<file path="config.mk">
export PLATFORM = ihp-sg13g2
export DESIGN_NAME = hamming_word_decoder
export DESIGN_NICKNAME = d
export VERILOG_FILES = /design/src/rtl/hamming_pkg.sv /design/src/rtl/hamming_nibble_fix.sv /design/src/rtl/hamming_word_decoder.sv
export SDC_FILE = /design/constraint.sdc
export NUM_CORES = 1
export LEC_CHECK = 0
export BUFFER_PORTS_ARGS = -buffer_cell sg13g2_buf_2
export CAP_MARGIN = 20
export CORE_MARGIN = 20
export CORE_UTILIZATION = 50
export CTS_CLUSTER_DIAMETER = 40
export CTS_CLUSTER_SIZE = 4
export DETAILED_ROUTE_END_ITERATION = 8
export GPL_TIMING_DRIVEN = 0
export PLACE_DENSITY = 0.83
export SETUP_SLACK_MARGIN = 0.02
export SLEW_MARGIN = 10
export SYNTH_ARGS = -nofsm -noshare
export SYNTH_HDL_FRONTEND = slang
export SYNTH_SLANG_ARGS = --single-unit
</file>
<file path="constraint.sdc">
create_clock -name clk -period 0.83 [get_ports clk]
set_input_delay 0.166 -clock clk [delete_from_list [all_inputs] [get_ports clk]]
set_output_delay 0.166 -clock clk [all_outputs]
set_load 0.1 [all_outputs]
</file>
<file path="src/rtl/hamming_pkg.sv">
// Shared definitions for the nibble-Hamming code: widths, syndrome codes,
// the per-nibble parity equations and the syndrome-to-correction map.
package hamming_pkg;

  localparam int NIB_W   = 4;
  localparam int PAR_W   = 3;
  localparam int COUNT_W = 16;

  localparam logic [COUNT_W-1:0] COUNT_MAX = '1;

  // Each single-bit error position yields its own non-zero syndrome.
  typedef enum logic [PAR_W-1:0] {
    SYN_NONE = 3'b000,
    SYN_P0   = 3'b001,
    SYN_P1   = 3'b010,
    SYN_D1   = 3'b011,
    SYN_P2   = 3'b100,
    SYN_D2   = 3'b101,
    SYN_D3   = 3'b110,
    SYN_D0   = 3'b111
  } syndrome_e;

  typedef struct packed {
    logic [NIB_W-1:0] flip;
    logic             par_fix;
  } syn_action_t;

  function automatic logic [PAR_W-1:0] nibble_parity(input logic [NIB_W-1:0] d);
    return {d[0] ^ d[2] ^ d[3],
            d[0] ^ d[1] ^ d[3],
            d[0] ^ d[1] ^ d[2]};
  endfunction

  function automatic syn_action_t syndrome_decode(input logic [PAR_W-1:0] s);
    syn_action_t act;
    act = '0;
    case (syndrome_e'(s))
      SYN_D0:                 act.flip    = 4'b0001;
      SYN_D1:                 act.flip    = 4'b0010;
      SYN_D2:                 act.flip    = 4'b0100;
      SYN_D3:                 act.flip    = 4'b1000;
      SYN_P0, SYN_P1, SYN_P2: act.par_fix = 1'b1;
      default:                act         = '0;
    endcase
    return act;
  endfunction

endpackage

</file>
<file path="src/rtl/hamming_nibble_fix.sv">
// Combinational single-nibble corrector: applies the syndrome to one data
// nibble and reports whether a data or a parity bit was at fault.
module hamming_nibble_fix
  import hamming_pkg::*;
(
  input  logic [NIB_W-1:0] d,
  input  logic [PAR_W-1:0] s,
  output logic [NIB_W-1:0] d_corr,
  output logic             data_fix,
  output logic             par_fix
);

  syn_action_t act;

  // NOTE: every output gets a value on every pass, so no latch is inferred.
  always_comb begin
    act      = syndrome_decode(s);
    d_corr   = d ^ act.flip;
    data_fix = |act.flip;
    par_fix  = act.par_fix;
  end

endmodule

</file>
<file path="src/rtl/hamming_word_decoder.sv">
// Two-stage nibble-Hamming word decoder with valid/ready on both sides.
// Define HAMMING_DEC_STATS_EN to build the saturating error counter.
module hamming_word_decoder
  import hamming_pkg::*;
#(
  parameter int WIDTH       = 32,
  parameter int BLOCKS      = WIDTH / 4,
  parameter int PARITY_BITS = BLOCKS * 3
) (
  input  logic                   clk,
  input  logic                   reset_n,
  input  logic                   in_valid,
  output logic                   in_ready,
  input  logic [WIDTH-1:0]       in_data,
  input  logic [PARITY_BITS-1:0] in_parity,
  output logic                   out_valid,
  input  logic                   out_ready,
  output logic [WIDTH-1:0]       out_data,
  output logic [BLOCKS-1:0]      out_data_fix,
  output logic [BLOCKS-1:0]      out_par_fix,
  output logic                   out_error,
  input  logic                   clear_count,
  output logic [COUNT_W-1:0]     err_count
);

  logic                   s1_valid_q, s1_valid_d;
  logic [WIDTH-1:0]       s1_data_q,  s1_data_d;
  logic [PARITY_BITS-1:0] s1_syn_q,   s1_syn_d;
  logic                   s2_valid_q, s2_valid_d;
  logic [WIDTH-1:0]       s2_data_q,  s2_data_d;
  logic [BLOCKS-1:0]      s2_dfix_q,  s2_dfix_d;
  logic [BLOCKS-1:0]      s2_pfix_q,  s2_pfix_d;

  logic [PARITY_BITS-1:0] syn_calc;
  logic [WIDTH-1:0]       fix_data;
  logic [BLOCKS-1:0]      fix_dfix;
  logic [BLOCKS-1:0]      fix_pfix;

  logic s2_load;
  logic s1_adv;
  logic in_fire;

  // Stage 2 frees up when empty or draining, which in turn lets stage 1 move.
  assign s2_load  = !s2_valid_q || out_ready;
  assign s1_adv   = s1_valid_q && s2_load;
  assign in_ready = !s1_valid_q || s2_load;
  assign in_fire  = in_valid && in_ready;

  always_comb begin
    syn_calc = '0;
    for (int i = 0; i < BLOCKS; i++) begin
      syn_calc[PAR_W*i +: PAR_W] = in_parity[PAR_W*i +: PAR_W]
                                 ^ nibble_parity(in_data[NIB_W*i +: NIB_W]);
    end
  end

  for (genvar g = 0; g < BLOCKS; g++) begin : g_fix
    hamming_nibble_fix u_fix (
      .d        (s1_data_q[NIB_W*g +: NIB_W]),
      .s        (s1_syn_q[PAR_W*g +: PAR_W]),
      .d_corr   (fix_data[NIB_W*g +: NIB_W]),
      .data_fix (fix_dfix[g]),
      .par_fix  (fix_pfix[g])
    );
  end

  always_comb begin
    s1_valid_d = s1_valid_q;
    s1_data_d  = s1_data_q;
    s1_syn_d   = s1_syn_q;
    if (in_fire) begin
      s1_valid_d = 1'b1;
      s1_data_d  = in_data;
      s1_syn_d   = syn_calc;
    end else if (s1_adv) begin
      s1_valid_d = 1'b0;
    end

    s2_valid_d = s2_valid_q;
    s2_data_d  = s2_data_q;
    s2_dfix_d  = s2_dfix_q;
    s2_pfix_d  = s2_pfix_q;
    if (s2_load) begin
      s2_valid_d = s1_valid_q;
      if (s1_valid_q) begin
        s2_data_d = fix_data;
        s2_dfix_d = fix_dfix;
        s2_pfix_d = fix_pfix;
      end
    end
  end

  // NOTE: datapath flops are reset too, because the outputs must read zero in reset.
  always_ff @(posedge clk or negedge reset_n) begin
    if (!reset_n) begin
      s1_valid_q <= 1'b0;
      s1_data_q  <= '0;
      s1_syn_q   <= '0;
      s2_valid_q <= 1'b0;
      s2_data_q  <= '0;
      s2_dfix_q  <= '0;
      s2_pfix_q  <= '0;
    end else begin
      // NOTE: non-blocking so every flop samples the pre-edge value of the others.
      s1_valid_q <= s1_valid_d;
      s1_data_q  <= s1_data_d;
      s1_syn_q   <= s1_syn_d;
      s2_valid_q <= s2_valid_d;
      s2_data_q  <= s2_data_d;
      s2_dfix_q  <= s2_dfix_d;
      s2_pfix_q  <= s2_pfix_d;
    end
  end

  assign out_valid    = s2_valid_q;
  assign out_data     = s2_data_q;
  assign out_data_fix = s2_dfix_q;
  assign out_par_fix  = s2_pfix_q;
  assign out_error    = (|s2_dfix_q) || (|s2_pfix_q);

`ifdef HAMMING_DEC_STATS_EN
  logic               out_fire;
  logic [COUNT_W-1:0] err_count_q, err_count_d;

  assign out_fire = s2_valid_q && out_ready;

  // Clear wins over a same-cycle increment; the count sticks at its maximum.
  always_comb begin
    err_count_d = err_count_q;
    if (clear_count) begin
      err_count_d = '0;
    end else if (out_fire && out_error && (err_count_q != COUNT_MAX)) begin
      err_count_d = err_count_q + 16'd1;
    end
  end

  always_ff @(posedge clk or negedge reset_n) begin
    if (!reset_n) begin
      err_count_q <= '0;
    end else begin
      err_count_q <= err_count_d;
    end
  end

  assign err_count = err_count_q;
`else
  logic stats_unused;
  assign stats_unused = clear_count;
  assign err_count    = '0;
`endif

endmodule

</file>
<file path="ihp-sg13g2_excerpts/config.mk">
# From ihp-sg13g2/config.mk (excerpt)
# A value set with ?= is a default, which the design's own settings replace.
export DONT_USE_CELLS += \
sg13g2_lgcp_1 \
sg13g2_sighold \
sg13g2_slgcp_1 \
sg13g2_dfrbp_2
export MIN_ROUTING_LAYER    ?= Metal2
export MAX_ROUTING_LAYER    ?= Metal5
</file>
<file path="ihp-sg13g2_excerpts/tech.lef">
# From ihp-sg13g2/lef/sg13g2_tech.lef (excerpt)
LAYER Metal1
  TYPE ROUTING ;
  DIRECTION HORIZONTAL ;
  PITCH 0.42 ;
  WIDTH 0.16 ;
END Metal1
LAYER Metal2
  TYPE ROUTING ;
  DIRECTION VERTICAL ;
  PITCH 0.48 ;
  WIDTH 0.20 ;
END Metal2
LAYER Metal3
  TYPE ROUTING ;
  DIRECTION HORIZONTAL ;
  PITCH 0.42 ;
  WIDTH 0.20 ;
END Metal3
LAYER Metal4
  TYPE ROUTING ;
  DIRECTION VERTICAL ;
  PITCH 0.48 ;
  WIDTH 0.20 ;
END Metal4
LAYER Metal5
  TYPE ROUTING ;
  DIRECTION HORIZONTAL ;
  PITCH 0.42 ;
  WIDTH 0.20 ;
END Metal5
# From ihp-sg13g2/lef/sg13g2_stdcell.lef (excerpt)
SITE CoreSite
  CLASS CORE ;
  SIZE 0.48 BY 3.78 ;
END CoreSite
</file>
<file path="ihp-sg13g2_excerpts/setRC.tcl">
# From ihp-sg13g2/setRC.tcl (excerpt)
# kohm/um and pF/um, for estimates until the routed wires are extracted.
set_layer_rc -layer Metal2 -resistance 2.53519E-03 -capacitance 1.69121E-04
set_layer_rc -layer Metal3 -resistance 1.54329E-03 -capacitance 1.82832E-04
set_layer_rc -layer Metal4 -resistance 6.31424E-04 -capacitance 1.66454E-04
set_layer_rc -layer Metal5 -resistance 6.84051E-04 -capacitance 8.57431E-05
set_wire_rc -signal -resistance 2.07259E-03 -capacitance 1.73072E-04
set_wire_rc -clock -resistance 2.48603E-03 -capacitance 1.44812E-04
</file>
<file path="ihp-sg13g2_excerpts/cells.lib">
/* Parts of the Liberty data used for synthesis and timing (excerpt, values as in the source).
   Cells: for some kinds of gate, the type with the most total area after synthesis (run 1). It also
   covers part of the worst setup path after layout (run 1). Delay tables are given for some arcs of
   that path. Other cells, attributes and tables are omitted. */
/* ihp-sg13g2/lib/sg13g2_stdcell_typ_1p20V_25C.lib */
library (sg13g2_stdcell_typ_1p20V_25C) {
  delay_model : table_lookup;
  capacitive_load_unit (1,pf);
  leakage_power_unit : "1pW";
  time_unit : "1ns";
  voltage_unit : "1V";
  nom_temperature : 25;
  nom_voltage : 1.2;
  operating_conditions (sg13g2_stdcell_typ_1p20V_25C) {
    process : 1;
    temperature : 25;
    voltage : 1.2;
  }
  lu_table_template (TIMING_DELAY_7x7ds1) {
    variable_1 : input_net_transition;
    variable_2 : total_output_net_capacitance;
  }
  cell (sg13g2_buf_1) {
    area : 7.2576;
    cell_leakage_power : 110.317;
    pin (X) {
      direction : "output";
      function : "A";
    }
    pin (A) {
      direction : "input";
      capacitance : 0.00226339;
    }
  }
  cell (sg13g2_buf_8) {
    area : 23.5872;
    pin (X) {
      direction : "output";
      function : "A";
      timing () {
        related_pin : "A";
        timing_sense : positive_unate;
        timing_type : combinational;
        cell_fall (TIMING_DELAY_7x7ds1) {
          index_1 ("0.0186, 0.0966, 0.174, 0.3294, 0.6408, 1.263, 2.5074");
          index_2 ("0.001, 0.1872, 0.312, 0.5184, 0.864, 1.44, 2.4");
          values ( \
            "0.0630408, 0.128584, 0.164302, 0.222447, 0.319423, 0.480942, 0.749679", \
            "0.100198, 0.166951, 0.202729, 0.260967, 0.357986, 0.519298, 0.787991", \
            "0.124937, 0.193854, 0.229647, 0.287936, 0.384826, 0.546217, 0.814808", \
            "0.160674, 0.234479, 0.270332, 0.328381, 0.425315, 0.58644, 0.855168", \
            "0.209615, 0.292884, 0.329405, 0.386781, 0.483137, 0.643491, 0.912004", \
            "0.270826, 0.368124, 0.405768, 0.465241, 0.5607, 0.720198, 0.98756", \
            "0.347584, 0.465706, 0.509064, 0.569767, 0.666411, 0.82741, 1.09411" \
          );
        }
      }
    }
    pin (A) {
      direction : "input";
      capacitance : 0.00856578;
    }
  }
  cell (sg13g2_dfrbpq_1) {
    area : 48.9888;
    cell_leakage_power : 510.516;
    pin (Q) {
      direction : "output";
      function : "IQ";
    }
    pin (CLK) {
      direction : "input";
      capacitance : 0.00276968;
    }
    pin (D) {
      direction : "input";
      capacitance : 0.00141962;
    }
    pin (RESET_B) {
      direction : "input";
      capacitance : 0.00508666;
    }
    ff (IQ,IQN) {
      clear : "RESET_B'";
      clocked_on : "CLK";
      next_state : "D";
    }
  }
  cell (sg13g2_mux2_1) {
    area : 18.144;
    cell_leakage_power : 246.339;
    pin (X) {
      direction : "output";
      function : "(!S*A0)+(S*A1)";
    }
    pin (A0) {
      direction : "input";
      capacitance : 0.00278055;
    }
    pin (A1) {
      direction : "input";
      capacitance : 0.00288461;
    }
    pin (S) {
      direction : "input";
      capacitance : 0.00505031;
    }
  }
  cell (sg13g2_nand3b_1) {
    area : 12.7008;
    cell_leakage_power : 134.524;
    pin (Y) {
      direction : "output";
      function : "!(!A_N*B*C)";
    }
    pin (A_N) {
      direction : "input";
      capacitance : 0.00222256;
    }
    pin (B) {
      direction : "input";
      capacitance : 0.00297309;
    }
    pin (C) {
      direction : "input";
      capacitance : 0.00298984;
    }
  }
  cell (sg13g2_nand4_1) {
    area : 10.8864;
    pin (Y) {
      direction : "output";
      function : "!(A*B*C*D)";
      timing () {
        related_pin : "C";
        timing_sense : negative_unate;
        timing_type : combinational;
        cell_fall (TIMING_DELAY_7x7ds1) {
          index_1 ("0.0186, 0.0966, 0.174, 0.3294, 0.6408, 1.263, 2.5074");
          index_2 ("0.001, 0.0234, 0.039, 0.0648, 0.108, 0.18, 0.3");
          values ( \
            "0.0791897, 0.257114, 0.379621, 0.581898, 0.920276, 1.48483, 2.42468", \
            "0.10484, 0.287102, 0.410026, 0.612881, 0.951772, 1.51633, 2.45636", \
            "0.122763, 0.31317, 0.436788, 0.639716, 0.978718, 1.5433, 2.48382", \
            "0.149237, 0.359991, 0.487556, 0.692292, 1.03187, 1.59691, 2.53813", \
            "0.184844, 0.43981, 0.57861, 0.793643, 1.13878, 1.70466, 2.64554", \
            "0.231357, 0.56474, 0.728882, 0.968928, 1.3381, 1.91894, 2.86522", \
            "0.305536, 0.750595, 0.96008, 1.24848, 1.67121, 2.30329, 3.28792" \
          );
        }
      }
    }
    pin (A) {
      direction : "input";
      capacitance : 0.00287103;
    }
    pin (B) {
      direction : "input";
      capacitance : 0.00301034;
    }
    pin (C) {
      direction : "input";
      capacitance : 0.00302907;
    }
    pin (D) {
      direction : "input";
      capacitance : 0.00299934;
    }
  }
  cell (sg13g2_nor4_2) {
    area : 21.7728;
    pin (Y) {
      direction : "output";
      function : "!(A+B+C+D)";
      timing () {
        related_pin : "A";
        timing_sense : negative_unate;
        timing_type : combinational;
        cell_rise (TIMING_DELAY_7x7ds1) {
          index_1 ("0.0186, 0.0966, 0.174, 0.3294, 0.6408, 1.263, 2.5074");
          index_2 ("0.001, 0.0468, 0.078, 0.1296, 0.216, 0.36, 0.6");
          values ( \
            "0.111204, 0.386114, 0.570494, 0.875226, 1.38517, 2.23498, 3.65122", \
            "0.13666, 0.41212, 0.597162, 0.9026, 1.41326, 2.26325, 3.67965", \
            "0.153314, 0.431654, 0.616906, 0.92241, 1.43355, 2.28362, 3.69974", \
            "0.175937, 0.465974, 0.651832, 0.95763, 1.47227, 2.31937, 3.73643", \
            "0.202236, 0.523651, 0.715443, 1.02435, 1.53574, 2.3867, 3.80406", \
            "0.226634, 0.61119, 0.819002, 1.14323, 1.66535, 2.51877, 3.93516", \
            "0.251214, 0.738489, 0.981652, 1.3404, 1.89618, 2.77534, 4.20275" \
          );
        }
      }
    }
    pin (A) {
      direction : "input";
      capacitance : 0.00575888;
    }
    pin (B) {
      direction : "input";
      capacitance : 0.00571716;
    }
    pin (C) {
      direction : "input";
      capacitance : 0.00567206;
    }
    pin (D) {
      direction : "input";
      capacitance : 0.00553397;
    }
  }
  cell (sg13g2_xnor2_1) {
    area : 14.5152;
    cell_leakage_power : 194.767;
    pin (Y) {
      direction : "output";
      function : "!(A^B)";
    }
    pin (A) {
      direction : "input";
      capacitance : 0.00562179;
    }
    pin (B) {
      direction : "input";
      capacitance : 0.00508831;
    }
  }
}
</file>
# == Use of the excerpt's cells after synthesis (run 1) ==
# synth_cells_by_type
cell,count,area_um2
dfrbpq_1,106,5192.8
mux2_1,111,2014.0
xnor2_1,80,1161.2
nand3b_1,25,317.5
buf_1,40,290.3
buf_8,3,70.8
nand4_1,1,10.9
other types (13),75,985.2
all cells,441,10042.7

# == Slew, load and delay along the final worst setup path (run 1) ==
# With extracted wires. A load is pins plus wire; the timer also models wire resistance, so a delay can differ from the table's value at that load.
# layout_launch
kind,reg-to-output
launch_clock_arrival_ns,0.2935
# layout_arcs
cell,arc,edge_in_out,input_wire_delay_ns,in_slew_ns,output_load_pF,arc_delay_ns,t_out_ns
dfrbpq_2,CLK->Q,rise->fall,0.0000,0.0296,0.0283,0.2091,0.5026
nor4_2,A->Y,fall->rise,0.0003,0.0558,0.0088,0.1705,0.6734
nand4_1,C->Y,rise->fall,0.0001,0.1346,0.0161,0.2389,0.9124
buf_8,A->X,fall->fall,0.0004,0.2105,0.1026,0.1706,1.0835
# layout_path_end
t_arrival_ns,1.0849
required_time_ns,0.6640
setup_slack_ns,-0.4209

==> results.sh, run 1 <==
export IMPL_die_area_mm2=0.0330
export IMPL_cts_path_max_buffers=2
export IMPL_tritoncts="built"
export IMPL_synth_mux_area_share_pct=20.3
export IMPL_hold_viol_final=0
export IMPL_status="finished, violations left"
export IMPL_via_per_inst=5.63
export IMPL_tightest_slew_ns=0.244
export IMPL_timing_max_cap_violations=0
export IMPL_reg2reg_depth=8
export IMPL_cp_max_fo=3
export IMPL_wl_per_cell_um=31.4
export IMPL_cp_arrival_ns=1.08
export IMPL_drt_initial_drc_count=161
export IMPL_hpwlAfterDp_mm=14.8
export IMPL_finalWorstSetupSlack_ns=-0.421
export IMPL_grt_pass1_wl_mm=29.5
export IMPL_vias=3749
export IMPL_ys_ff_latch=106
export IMPL_die_h_um=182
export IMPL_routabilityCongestion=0.545
export IMPL_setup_viol=103
export IMPL_drv_fanout=1
export IMPL_grtUsageTotal_pct=8.03
export IMPL_finalMaxSlewViolations=0
export IMPL_fp_dieW_um=182
export IMPL_nets=714
export IMPL_ir_drop_mv=16.1
export IMPL_antenna_cells=0
export IMPL_violations="fanout limit, setup timing"
export IMPL_yosys_warnings=1
export IMPL_grt_antenna_before_repair=0
export IMPL_dr_pass1_iters=4
export IMPL_yosysSeqAreaShare_pct=51.7
export IMPL_critPathLaunchType="register"
export IMPL_drc=0
export IMPL_power_per_cell_area_mw_per_mm2=1770
export IMPL_routed_wl_mm=20.9
export IMPL_stdcell_count=666
export IMPL_finClkSkew_ns=0.00408
export IMPL_fin_crit_sh_pct=151
export IMPL_min_to="s1_valid_q$_DFFE_PN0P_"
export IMPL_max_freq_mhz=799
export IMPL_syn_area_per_cell_um2=22.8
export IMPL_grt_ovfl_total=0
export IMPL_yosys_area_share_xor_xnor_pct=15.0
export IMPL_fin_crit_ns=1.25
export IMPL_area_delta_synth_final_pct=46.5
export IMPL_final_cell_mix="111 x mux2_1, 80 x xnor2_1, 80 x buf_2, 63 x buf_8, 60 x buf_1"
export IMPL_r2r_end="s1_data_q[5]$_DFFE_PN0P_"
export IMPL_detail_route_antenna_nets=0
export IMPL_cp_end_kind="primary output"
export IMPL_r2r_setup_slack_ns=-0.26
export IMPL_final_common_cell="mux2_1"
export IMPL_cts_hold_repair_buffers=0
export IMPL_fin_setup_tns_ns=-13.78
export IMPL_initial_utilization_pct=52.3
export IMPL_clk_pin_slew_ns=0.03
export IMPL_clkSinkCount=106
export IMPL_clkLatencyLatePin_ns=0.30
export IMPL_r2r_start="out_valid$_DFFE_PN0P_"
export IMPL_core_mm2=0.0192
export IMPL_cts_max_level=4
export IMPL_synth_comb_area_leader="multiplexers"
export IMPL_leakagePower_nw=473
export IMPL_synth_cell_type_count=20
export IMPL_worstSetupPathType="reg -> out"
export IMPL_first_global_vias=4017
export IMPL_synthSimpleGateAreaFrac_pct=6.03
export IMPL_root_buffer="buf_8"
export IMPL_port_buffer_count=110
export IMPL_dp_slack_ns=-0.988
export IMPL_drive_above_1_share_pct=38.1
export IMPL_numCtsBuffers=17
export IMPL_syn_inst=441
export IMPL_hold_start="in_valid"
export IMPL_synth_compound_area_share_pct=0.723
export IMPL_hold_path_class="in -> reg"
export IMPL_required_ns=0.66
export IMPL_synth_area_mm2=0.0100
export IMPL_rsz0062_at_grt="yes"
export IMPL_dp_cells=595
export IMPL_pin_count=128
export IMPL_grt_max_degree=17
export IMPL_fp_row_count=36
export IMPL_nWellTaps=0
export IMPL_hold_path_depth=2
export IMPL_relSlewSlack_pct=90.3
## report_power, final
part	switching [mW]	internal, mW
logic	5.97	5.24
clock network	1.51	3.03
registers	1.05	9.31
## layout make-up
| type | instances | area (um^2) |
|---|---|---|
| clock inverter | 6 | 32.7 |
| multi-input combinational | 283 | 4270 |
| buffer | 38 | 481 |
| timing repair buffer | 191 | 3710 |
| clock buffer | 26 | 815 |
| tie | 16 | 116 |
| sequential | 106 | 5290 |
| fill | 645 | 4490 |
## worst max-delay path by stage
stage / startpoint / endpoint / slack, ns / cells after the start
2_1_floorplan: out_valid$_DFFE_PN0P_ / s1_syn_q[2]$_DFFE_PN0P_ / -0.97 / 5
3_3_place_gp: reset_n / out_data[26]$_DFFE_PN0P_ / -0.86 / 1
3_5_place_dp: out_ready / s1_data_q[28]$_DFFE_PN0P_ / -0.99 / 8
4_1_cts: out_par_fix[0]$_DFFE_PN0P_ / out_error / -0.37 / 3
5_1_grt: out_data_fix[7]$_DFFE_PN0P_ / out_error / -0.50 / 3
6_report: out_data_fix[7]$_DFFE_PN0P_ / out_error / -0.42 / 3
## cell families after synthesis
| family | count (synthesis) |
|---|---|
| xor+xnor | 104 |
| other cells | 1 |
| flops | 106 |
| simple gates | 59 |
| mux | 112 |
| compound gates | 8 |
| buf+inv | 51 |
## registers in the layout (all words and copies together) (netlist names)
register      cells
out_par_fix       8
s1_data_q        32
s1_syn_q         24
out_valid         1
out_data         32
out_data_fix      8
s1_valid_q        1
## Yosys cell counts
| cell type | number | area [um^2] |
|---|---|---|
| xnor2_1 | 80 | 1160 |
| a21oi_1 | 8 | 72.6 |
| nand2b_1 | 3 | 27.2 |
| buf_16 | 5 | 227 |
| buf_2 | 2 | 18.1 |
| buf_8 | 3 | 70.8 |
| buf_4 | 1 | 14.5 |
| nand2_2 | 1 | 10.9 |
| tielo | 1 | 7.26 |
| nand4_1 | 1 | 10.9 |
| mux2_1 | 111 | 2010 |
| mux2_2 | 1 | 20.0 |
| nand2_1 | 1 | 7.26 |
| nor4_1 | 4 | 43.5 |
| nand3_1 | 8 | 72.6 |
| buf_1 | 40 | 290 |
| nor2_1 | 16 | 116 |
| dfrbpq_1 | 106 | 5190 |
| xor2_1 | 24 | 348 |
| nand3b_1 | 25 | 318 |
## metal layers
metal	global-route usage [%]	wire, um	vias up
Metal1	-	-	1977
Metal2	20.7	12300	1731
Metal3	12.3	8490	41
Metal4	0	144	0
Metal5	0	0	-
## worst max-delay path, stage by stage (launching register included)
cell,delay (ns)
dfrbpq_2,0.21
nor4_2,0.17
nand4_1,0.24
buf_8,0.17
## timing repair
action,in CTS,in global routing
gates resized for setup,193,83
endpoints found under the setup margin,178,147
setup buffers,36,29
pin swaps,3,6
## stage by stage
step | util, % | area [um^2] | hold WS (ns) | power, mW
3_5_place_dp | 60.0 | 11500 | 0.306 | 18.2
5_1_grt | 76.6 | 14700 | 0.0461 | 26.9
4_1_cts | 73.3 | 14100 | 0.0403 | 25.1
2_1_floorplan | - | 10300 | 0.263 | 16.3
3_3_place_gp | 58.9 | 11300 | 0.295 | 18.0
6_report | 76.6 | 14700 | 0.0443 | 26.1
Power figures use the tool's default switching activity.
==> inputs of run 2 (changes only) <==
--- a/config.mk
+++ b/config.mk
@@ -5,15 +5,16 @@
 export SDC_FILE = /design/constraint.sdc
 export NUM_CORES = 1
 export LEC_CHECK = 0
+export ABC_AREA = 1
 export BUFFER_PORTS_ARGS = -buffer_cell sg13g2_buf_2
 export CAP_MARGIN = 20
 export CORE_MARGIN = 20
-export CORE_UTILIZATION = 50
+export CORE_UTILIZATION = 51
 export CTS_CLUSTER_DIAMETER = 40
 export CTS_CLUSTER_SIZE = 4
 export DETAILED_ROUTE_END_ITERATION = 8
 export GPL_TIMING_DRIVEN = 0
-export PLACE_DENSITY = 0.83
+export PLACE_DENSITY = 0.84
 export SETUP_SLACK_MARGIN = 0.02
 export SLEW_MARGIN = 10
 export SYNTH_ARGS = -nofsm -noshare
==> results.sh, run 2 <==
export IMPL_hold_ws_ns=0.0525
export IMPL_power_mw=26.3
export IMPL_drive_above_1_share_pct=42.1
export IMPL_fin_crit_ns=1.22
export IMPL_hold_path_class="in -> reg"
export IMPL_fp_dieW_um=185
export IMPL_place_area_mm2=0.0125
export IMPL_detail_route_antenna_nets=0
export IMPL_wl_per_cell_um=38.0
export IMPL_reg2reg_depth=10
export IMPL_via_per_inst=6.57
export IMPL_finClkSkew_ns=0.0173
export IMPL_final_common_cell="nand2_1"
export IMPL_cp_slowest_cell="dfrbpq_2"
export IMPL_finalMaxSlewViolations=0
export IMPL_port_buffer_count=102
export IMPL_cp_arrival_ns=1.06
export IMPL_tightest_slew_ns=0.311
export IMPL_status="finished, violations left"
export IMPL_synth_cell_type_count=23
export IMPL_internal_power_mw=17.1
export IMPL_routed_top_layer="Metal5"
export IMPL_hold_viol_final=0
export IMPL_max_freq_mhz=818
export IMPL_cts_hold_repair_buffers=0
export IMPL_relSlewSlack_pct=87.6
export IMPL_nets=1016
export IMPL_cts_path_max_buffers=2
export IMPL_wl_metal4_mm=4.55
export IMPL_rsz0062_at_grt="yes"
export IMPL_drt_initial_drc_count=747
export IMPL_hold_start="in_data[21]"
export IMPL_hpwlAfterDp_mm=18.3
export IMPL_cts_max_level=4
export IMPL_drc=0
export IMPL_cp_max_fo=3
export IMPL_r2r_setup_slack_ns=-0.29
export IMPL_routed_wl_mm=36.8
export IMPL_dp_slack_ns=-1.30
export IMPL_power_per_cell_area_mw_per_mm2=1490
export IMPL_fin_crit_sh_pct=147
export IMPL_metal2_length_mm=17.3
export IMPL_tritoncts="built"
export IMPL_syn_inst=700
export IMPL_stdcell_count=968
export IMPL_syn_area_per_cell_um2=15.4
export IMPL_p_seq_share_pct=37.9
export IMPL_grt_max_degree=17
export IMPL_final_cell_mix="110 x nand2_1, 97 x buf_16, 82 x buf_1, 77 x inv_1, 67 x xnor2_1"
export IMPL_critPathLaunchType="register"
export IMPL_first_global_vias=5905
export IMPL_leakagePower_nw=431
export IMPL_synth_area_mm2=0.0108
export IMPL_required_ns=0.66
export IMPL_grt_antenna_before_repair=0
export IMPL_r2r_start="out_valid$_DFFE_PN0P_"
export IMPL_dr_pass1_iters=5
export IMPL_p_switching_mw=9.13
export IMPL_grt_pass1_wl_mm=46.2
export IMPL_worstSetupPathType="reg -> out"
export IMPL_vias=6362
export IMPL_ys_ff_latch=106
export IMPL_clkSinkCount=106
export IMPL_die_area_mm2=0.0344
export IMPL_nWellTaps=0
export IMPL_routabilityCongestion=0.553
export IMPL_initial_utilization_pct=53.2
export IMPL_clk_pin_slew_ns=0.03
export IMPL_yosysTopAreaCell="dfrbpq_1"
export IMPL_synth_top_area_share_pct=48.1
export IMPL_p_clk_share_pct=18.2
export IMPL_numCtsBuffers=17
export IMPL_ir_drop_mv=11.9
export IMPL_core_mm2=0.0203
export IMPL_root_buffer="buf_8"
export IMPL_final_util_pct=87.1
export IMPL_p_comb_share_pct=43.9
export IMPL_yosysSeqAreaShare_pct=48.1
export IMPL_synthFlopType="dfrbpq_1"
export IMPL_startpoint="out_data_fix[2]$_DFFE_PN0P_"
export IMPL_yosys_cell_count_top_type="nand2_1"
export IMPL_die_h_um=185
export IMPL_wl_metal3_mm=14.8
export IMPL_hold_path_depth=3
export IMPL_timing_max_cap_violations=0
export IMPL_clkLatencyLatePin_ns=0.31
export IMPL_drv_fanout=1
export IMPL_crit_chain="nor4_1, nand3_1, buf_8"
export IMPL_switching_share_pct=34.8
export IMPL_violations="fanout limit, setup timing"
export IMPL_cp_end_kind="primary output"
export IMPL_ys_top_cells_by_count="156 x nand2_1, 106 x dfrbpq_1, 72 x inv_1"
export IMPL_slowest_delay_ns=0.22
export IMPL_pin_count=128
export IMPL_synthTopCellsByArea="dfrbpq_1 48%, nand2_1 10%, xnor2_1 9.0%"
export IMPL_area_delta_synth_final_pct=63.7
export IMPL_grt_ovfl_total=0
export IMPL_finalWorstSetupSlack_ns=-0.392
export IMPL_setup_viol=116
export IMPL_antenna_cells=0
export IMPL_fp_row_count=37
export IMPL_yosys_warnings=1
export IMPL_grtUsageTotal_pct=12.4
export IMPL_design_area_mm2=0.0177
export IMPL_dp_cells=857
export IMPL_fin_setup_tns_ns=-21.57
[run 2: cell count changes in the layout (fill, tap and decap cells not counted), sizes merged, moves of 2 or more]
cell	previous run	this run
nor2	16	70
nand2	2	162
buf	255	294
mux2	112	0
nand3	8	55
nand3b	25	0
o21ai	0	28
xnor2	80	67
a21oi	8	49
nor4	4	2
nand2b	3	9
inv	6	81
xor2	24	27
[run 2: critical path, delay by kind of cell, from the launching register on]
family	cells	cell delay, ns
buf+inv	1	0.16
flops	1	0.22
simple gates	2	0.37
[run 2: final cells by class]
| cell class | count | area [um^2] |
|---|---|---|
| clock inverter | 6 | 32.7 |
| tie | 16 | 116 |
| inverter | 75 | 457 |
| clock buffer | 26 | 815 |
| timing repair buffer | 232 | 5300 |
| multi-input combinational | 471 | 4970 |
| buffer | 36 | 680 |
| fill | 482 | 2620 |
| sequential | 106 | 5280 |
[run 2: power groups by stage]
stage	combinational, mW	sequential (mW)	clock [mW]
2_1_floorplan	2.24	12.4	0
3_3_place_gp	6.74	9.37	0
3_5_place_dp	6.94	9.41	0
4_1_cts	9.78	9.64	4.61
5_1_grt	11.9	10.0	4.95
6_report	11.5	9.94	4.79
[run 2: kinds of logic (layout without fill, tap and decap cells)]
family,Yosys count,after routing,share of synthesized area (%)
AO/OA/AOI/OAI,77,77,6.93
buffers and inverters,122,375,10.6
XOR/XNOR,94,94,12.7
AND/OR/NAND/NOR,300,300,21.6
flip-flops,106,106,48.1
other,1,16,0.0673
[run 2: worst paths after layout]
check,end
setup reg to reg,s1_syn_q[11]$_DFFE_PN0P_
hold reg to reg,s1_data_q[16]$_DFFE_PN0P_
min in group asynchronous,s1_data_q[1]$_DFFE_PN0P_
max in group asynchronous,out_data[6]$_DFFE_PN0P_
hold / removal,s1_data_q[21]$_DFFE_PN0P_
setup / recovery,out_error
[run 2: repair_timing]
| action | CTS | global route |
|---|---|---|
| pin swaps | 30 | 27 |
| setup buffers | 51 | 56 |
| endpoints found under the setup margin | 153 | 164 |
| hold endpoints to repair | 0 | 0 |
| gates resized for setup | 342 | 125 |
[run 2: per-layer routing]
metal	GRT usage, %	vias to the layer above
Metal2	32.1	3080
Metal5	0.0310	-
Metal1	-	2754
Metal3	17.9	509
Metal4	1.40	19
==> inputs of run 3 (changes only) <==
==> constraint.sdc (replaced) <==
create_clock -name clk -period 0.83 [get_ports clk]
set_input_delay 0.166 -clock clk [delete_from_list [all_inputs] [get_ports clk]]
set_output_delay 0.166 -clock clk [all_outputs]
set_load 0.005 [all_outputs]
==> results.sh, run 3 (synthesis results as in run 2) <==
export IMPL_vias=5698
export IMPL_initial_utilization_pct=53.2
export IMPL_violations="fanout limit, setup timing"
export IMPL_final_util_pct=79.3
export IMPL_critPathLaunchType="register"
export IMPL_antenna_cells=0
export IMPL_routabilityCongestion=0.524
export IMPL_grt_antenna_before_repair=0
export IMPL_required_ns=0.66
export IMPL_port_buffer_count=102
export IMPL_metal2_length_mm=15.9
export IMPL_die_h_um=185
export IMPL_cts_max_level=4
export IMPL_rsz0062_at_grt="yes"
export IMPL_tightest_slew_ns=0.289
export IMPL_r2r_setup_slack_ns=-0.21
export IMPL_routed_wl_mm=31.4
export IMPL_via_per_inst=6.14
export IMPL_worstSetupPathType="reg -> out"
export IMPL_cts_path_max_buffers=2
export IMPL_clkLatencyLatePin_ns=0.31
export IMPL_cp_max_fo=2
export IMPL_timing_max_cap_violations=0
export IMPL_ir_drop_mv=9.90
export IMPL_reg2reg_depth=10
export IMPL_core_mm2=0.0203
export IMPL_wl_metal4_mm=3.34
export IMPL_max_freq_mhz=853
export IMPL_status="finished, violations left"
export IMPL_hpwlAfterDp_mm=18.0
export IMPL_clkSinkCount=106
export IMPL_hold_path_class="in -> reg"
export IMPL_final_common_cell="buf_2"
export IMPL_r2r_end="out_data[11]$_DFFE_PN0P_"
export IMPL_grt_pass1_wl_mm=41.6
export IMPL_leakagePower_nw=467
export IMPL_final_cell_mix="114 x buf_2, 101 x nand2_1, 86 x dfrbpq_1, 76 x inv_1, 76 x buf_16"
export IMPL_dr_pass1_iters=5
export IMPL_nWellTaps=0
export IMPL_relSlewSlack_pct=88.5
export IMPL_detail_route_antenna_nets=0
export IMPL_nets=985
export IMPL_clk_pin_slew_ns=0.03
export IMPL_power_per_cell_area_mw_per_mm2=1230
export IMPL_grt_ovfl_total=0
export IMPL_stdcell_count=928
export IMPL_drive_above_1_share_pct=41.7
export IMPL_wl_per_cell_um=33.9
export IMPL_fp_row_count=37
export IMPL_grt_max_degree=17
export IMPL_grtUsageTotal_pct=11.0
export IMPL_area_delta_synth_final_pct=49.1
export IMPL_first_global_vias=5411
export IMPL_finalWorstSetupSlack_ns=-0.342
export IMPL_cts_hold_repair_buffers=0
export IMPL_fin_crit_ns=1.17
export IMPL_hold_path_depth=3
export IMPL_min_to="s1_data_q[25]$_DFFE_PN0P_"
export IMPL_drc=0
export IMPL_hold_ws_ns=0.0508
export IMPL_pin_count=128
export IMPL_hold_viol_final=0
export IMPL_cp_end_kind="primary output"
export IMPL_fp_dieW_um=185
export IMPL_drt_initial_drc_count=495
export IMPL_finClkSkew_ns=0.0130
export IMPL_setup_viol=109
export IMPL_fin_crit_sh_pct=141
export IMPL_hold_start="in_data[25]"
export IMPL_cp_arrival_ns=1.01
export IMPL_tritoncts="built"
export IMPL_dp_cells=857
export IMPL_wl_metal3_mm=12.2
export IMPL_root_buffer="buf_8"
export IMPL_finalMaxSlewViolations=0
export IMPL_drv_fanout=1
export IMPL_numCtsBuffers=17
export IMPL_die_area_mm2=0.0344
export IMPL_r2r_start="out_valid$_DFFE_PN0P_"
## run 3: changes by cell type in the layout (fill, tap and decap cells not counted), sizes merged
cell  delta
buf     -40
## run 3: what timing repair did
| item | CTS | global route |
|---|---|---|
| setup endpoints to repair | 131 | 147 |
| resized for setup | 256 | 126 |
| pin swaps | 48 | 43 |
| setup buffers | 39 | 32 |
## run 3: worst max-delay path by stage
stage / start / to / slack (ns) / depth (start not counted)
2_1_floorplan: s1_valid_q$_DFFE_PN0P_ / s1_data_q[11]$_DFFE_PN0P_ / 0.01 / 6
3_3_place_gp: reset_n / s1_data_q[29]$_DFFE_PN0P_ / -0.87 / 1
3_5_place_dp: out_ready / s1_data_q[27]$_DFFE_PN0P_ / -1.21 / 11
4_1_cts: out_par_fix[4]$_DFFE_PN0P_ / out_error / -0.28 / 5
5_1_grt: out_par_fix[4]$_DFFE_PN0P_ / out_error / -0.36 / 5
6_report: out_par_fix[4]$_DFFE_PN0P_ / out_error / -0.34 / 5
## run 3: metal layers
layer	GRT usage [%]	share of wire [%]
Metal2	28.7	51
Metal3	15.8	39
Metal4	1.26	11
Metal5	0	0
## run 3: power by group
part / switching [mW] / internal, mW / total [mW]
combinational: 2.62 / 3.12 / 5.73
clock: 1.61 / 2.91 / 4.52
sequential: 0.841 / 8.68 / 9.53
total: 5.07 / 14.7 / 19.8
## run 3: area by class of cell
class | instances | area (um^2)
Buffer | 35 | 575
Clock inverter | 6 | 32.7
Multi-Input combinational cell | 471 | 5020
Clock buffer | 17 | 749
Fill cell | 688 | 4200
Inverter | 75 | 452
Timing Repair Buffer | 202 | 3900
Tie cell | 16 | 116
Sequential cell | 106 | 5230
## run 3: metrics by stage
step | TNS, ns | setup slack, ns | cell area, um^2 | total power, mW
after global routing | -20.45 | -0.359 | 16100 | 20.5
after floorplan | 0 | 0.0145 | 10900 | 11.0
final | -16.32 | -0.342 | 16100 | 19.8
after CTS | -14.34 | -0.277 | 15400 | 18.7
after global placement | -99.42 | -0.868 | 11800 | 12.4
after detailed placement | -86.94 | -1.21 | 12100 | 12.6
## run 3: worst max-delay path: stages (launching register included)
cell and delay [ns]:
dfrbpq_2 0.20, nor2_2 0.06, nand3_1 0.11, nor2_2 0.07
nand3_1 0.15, buf_2 0.13
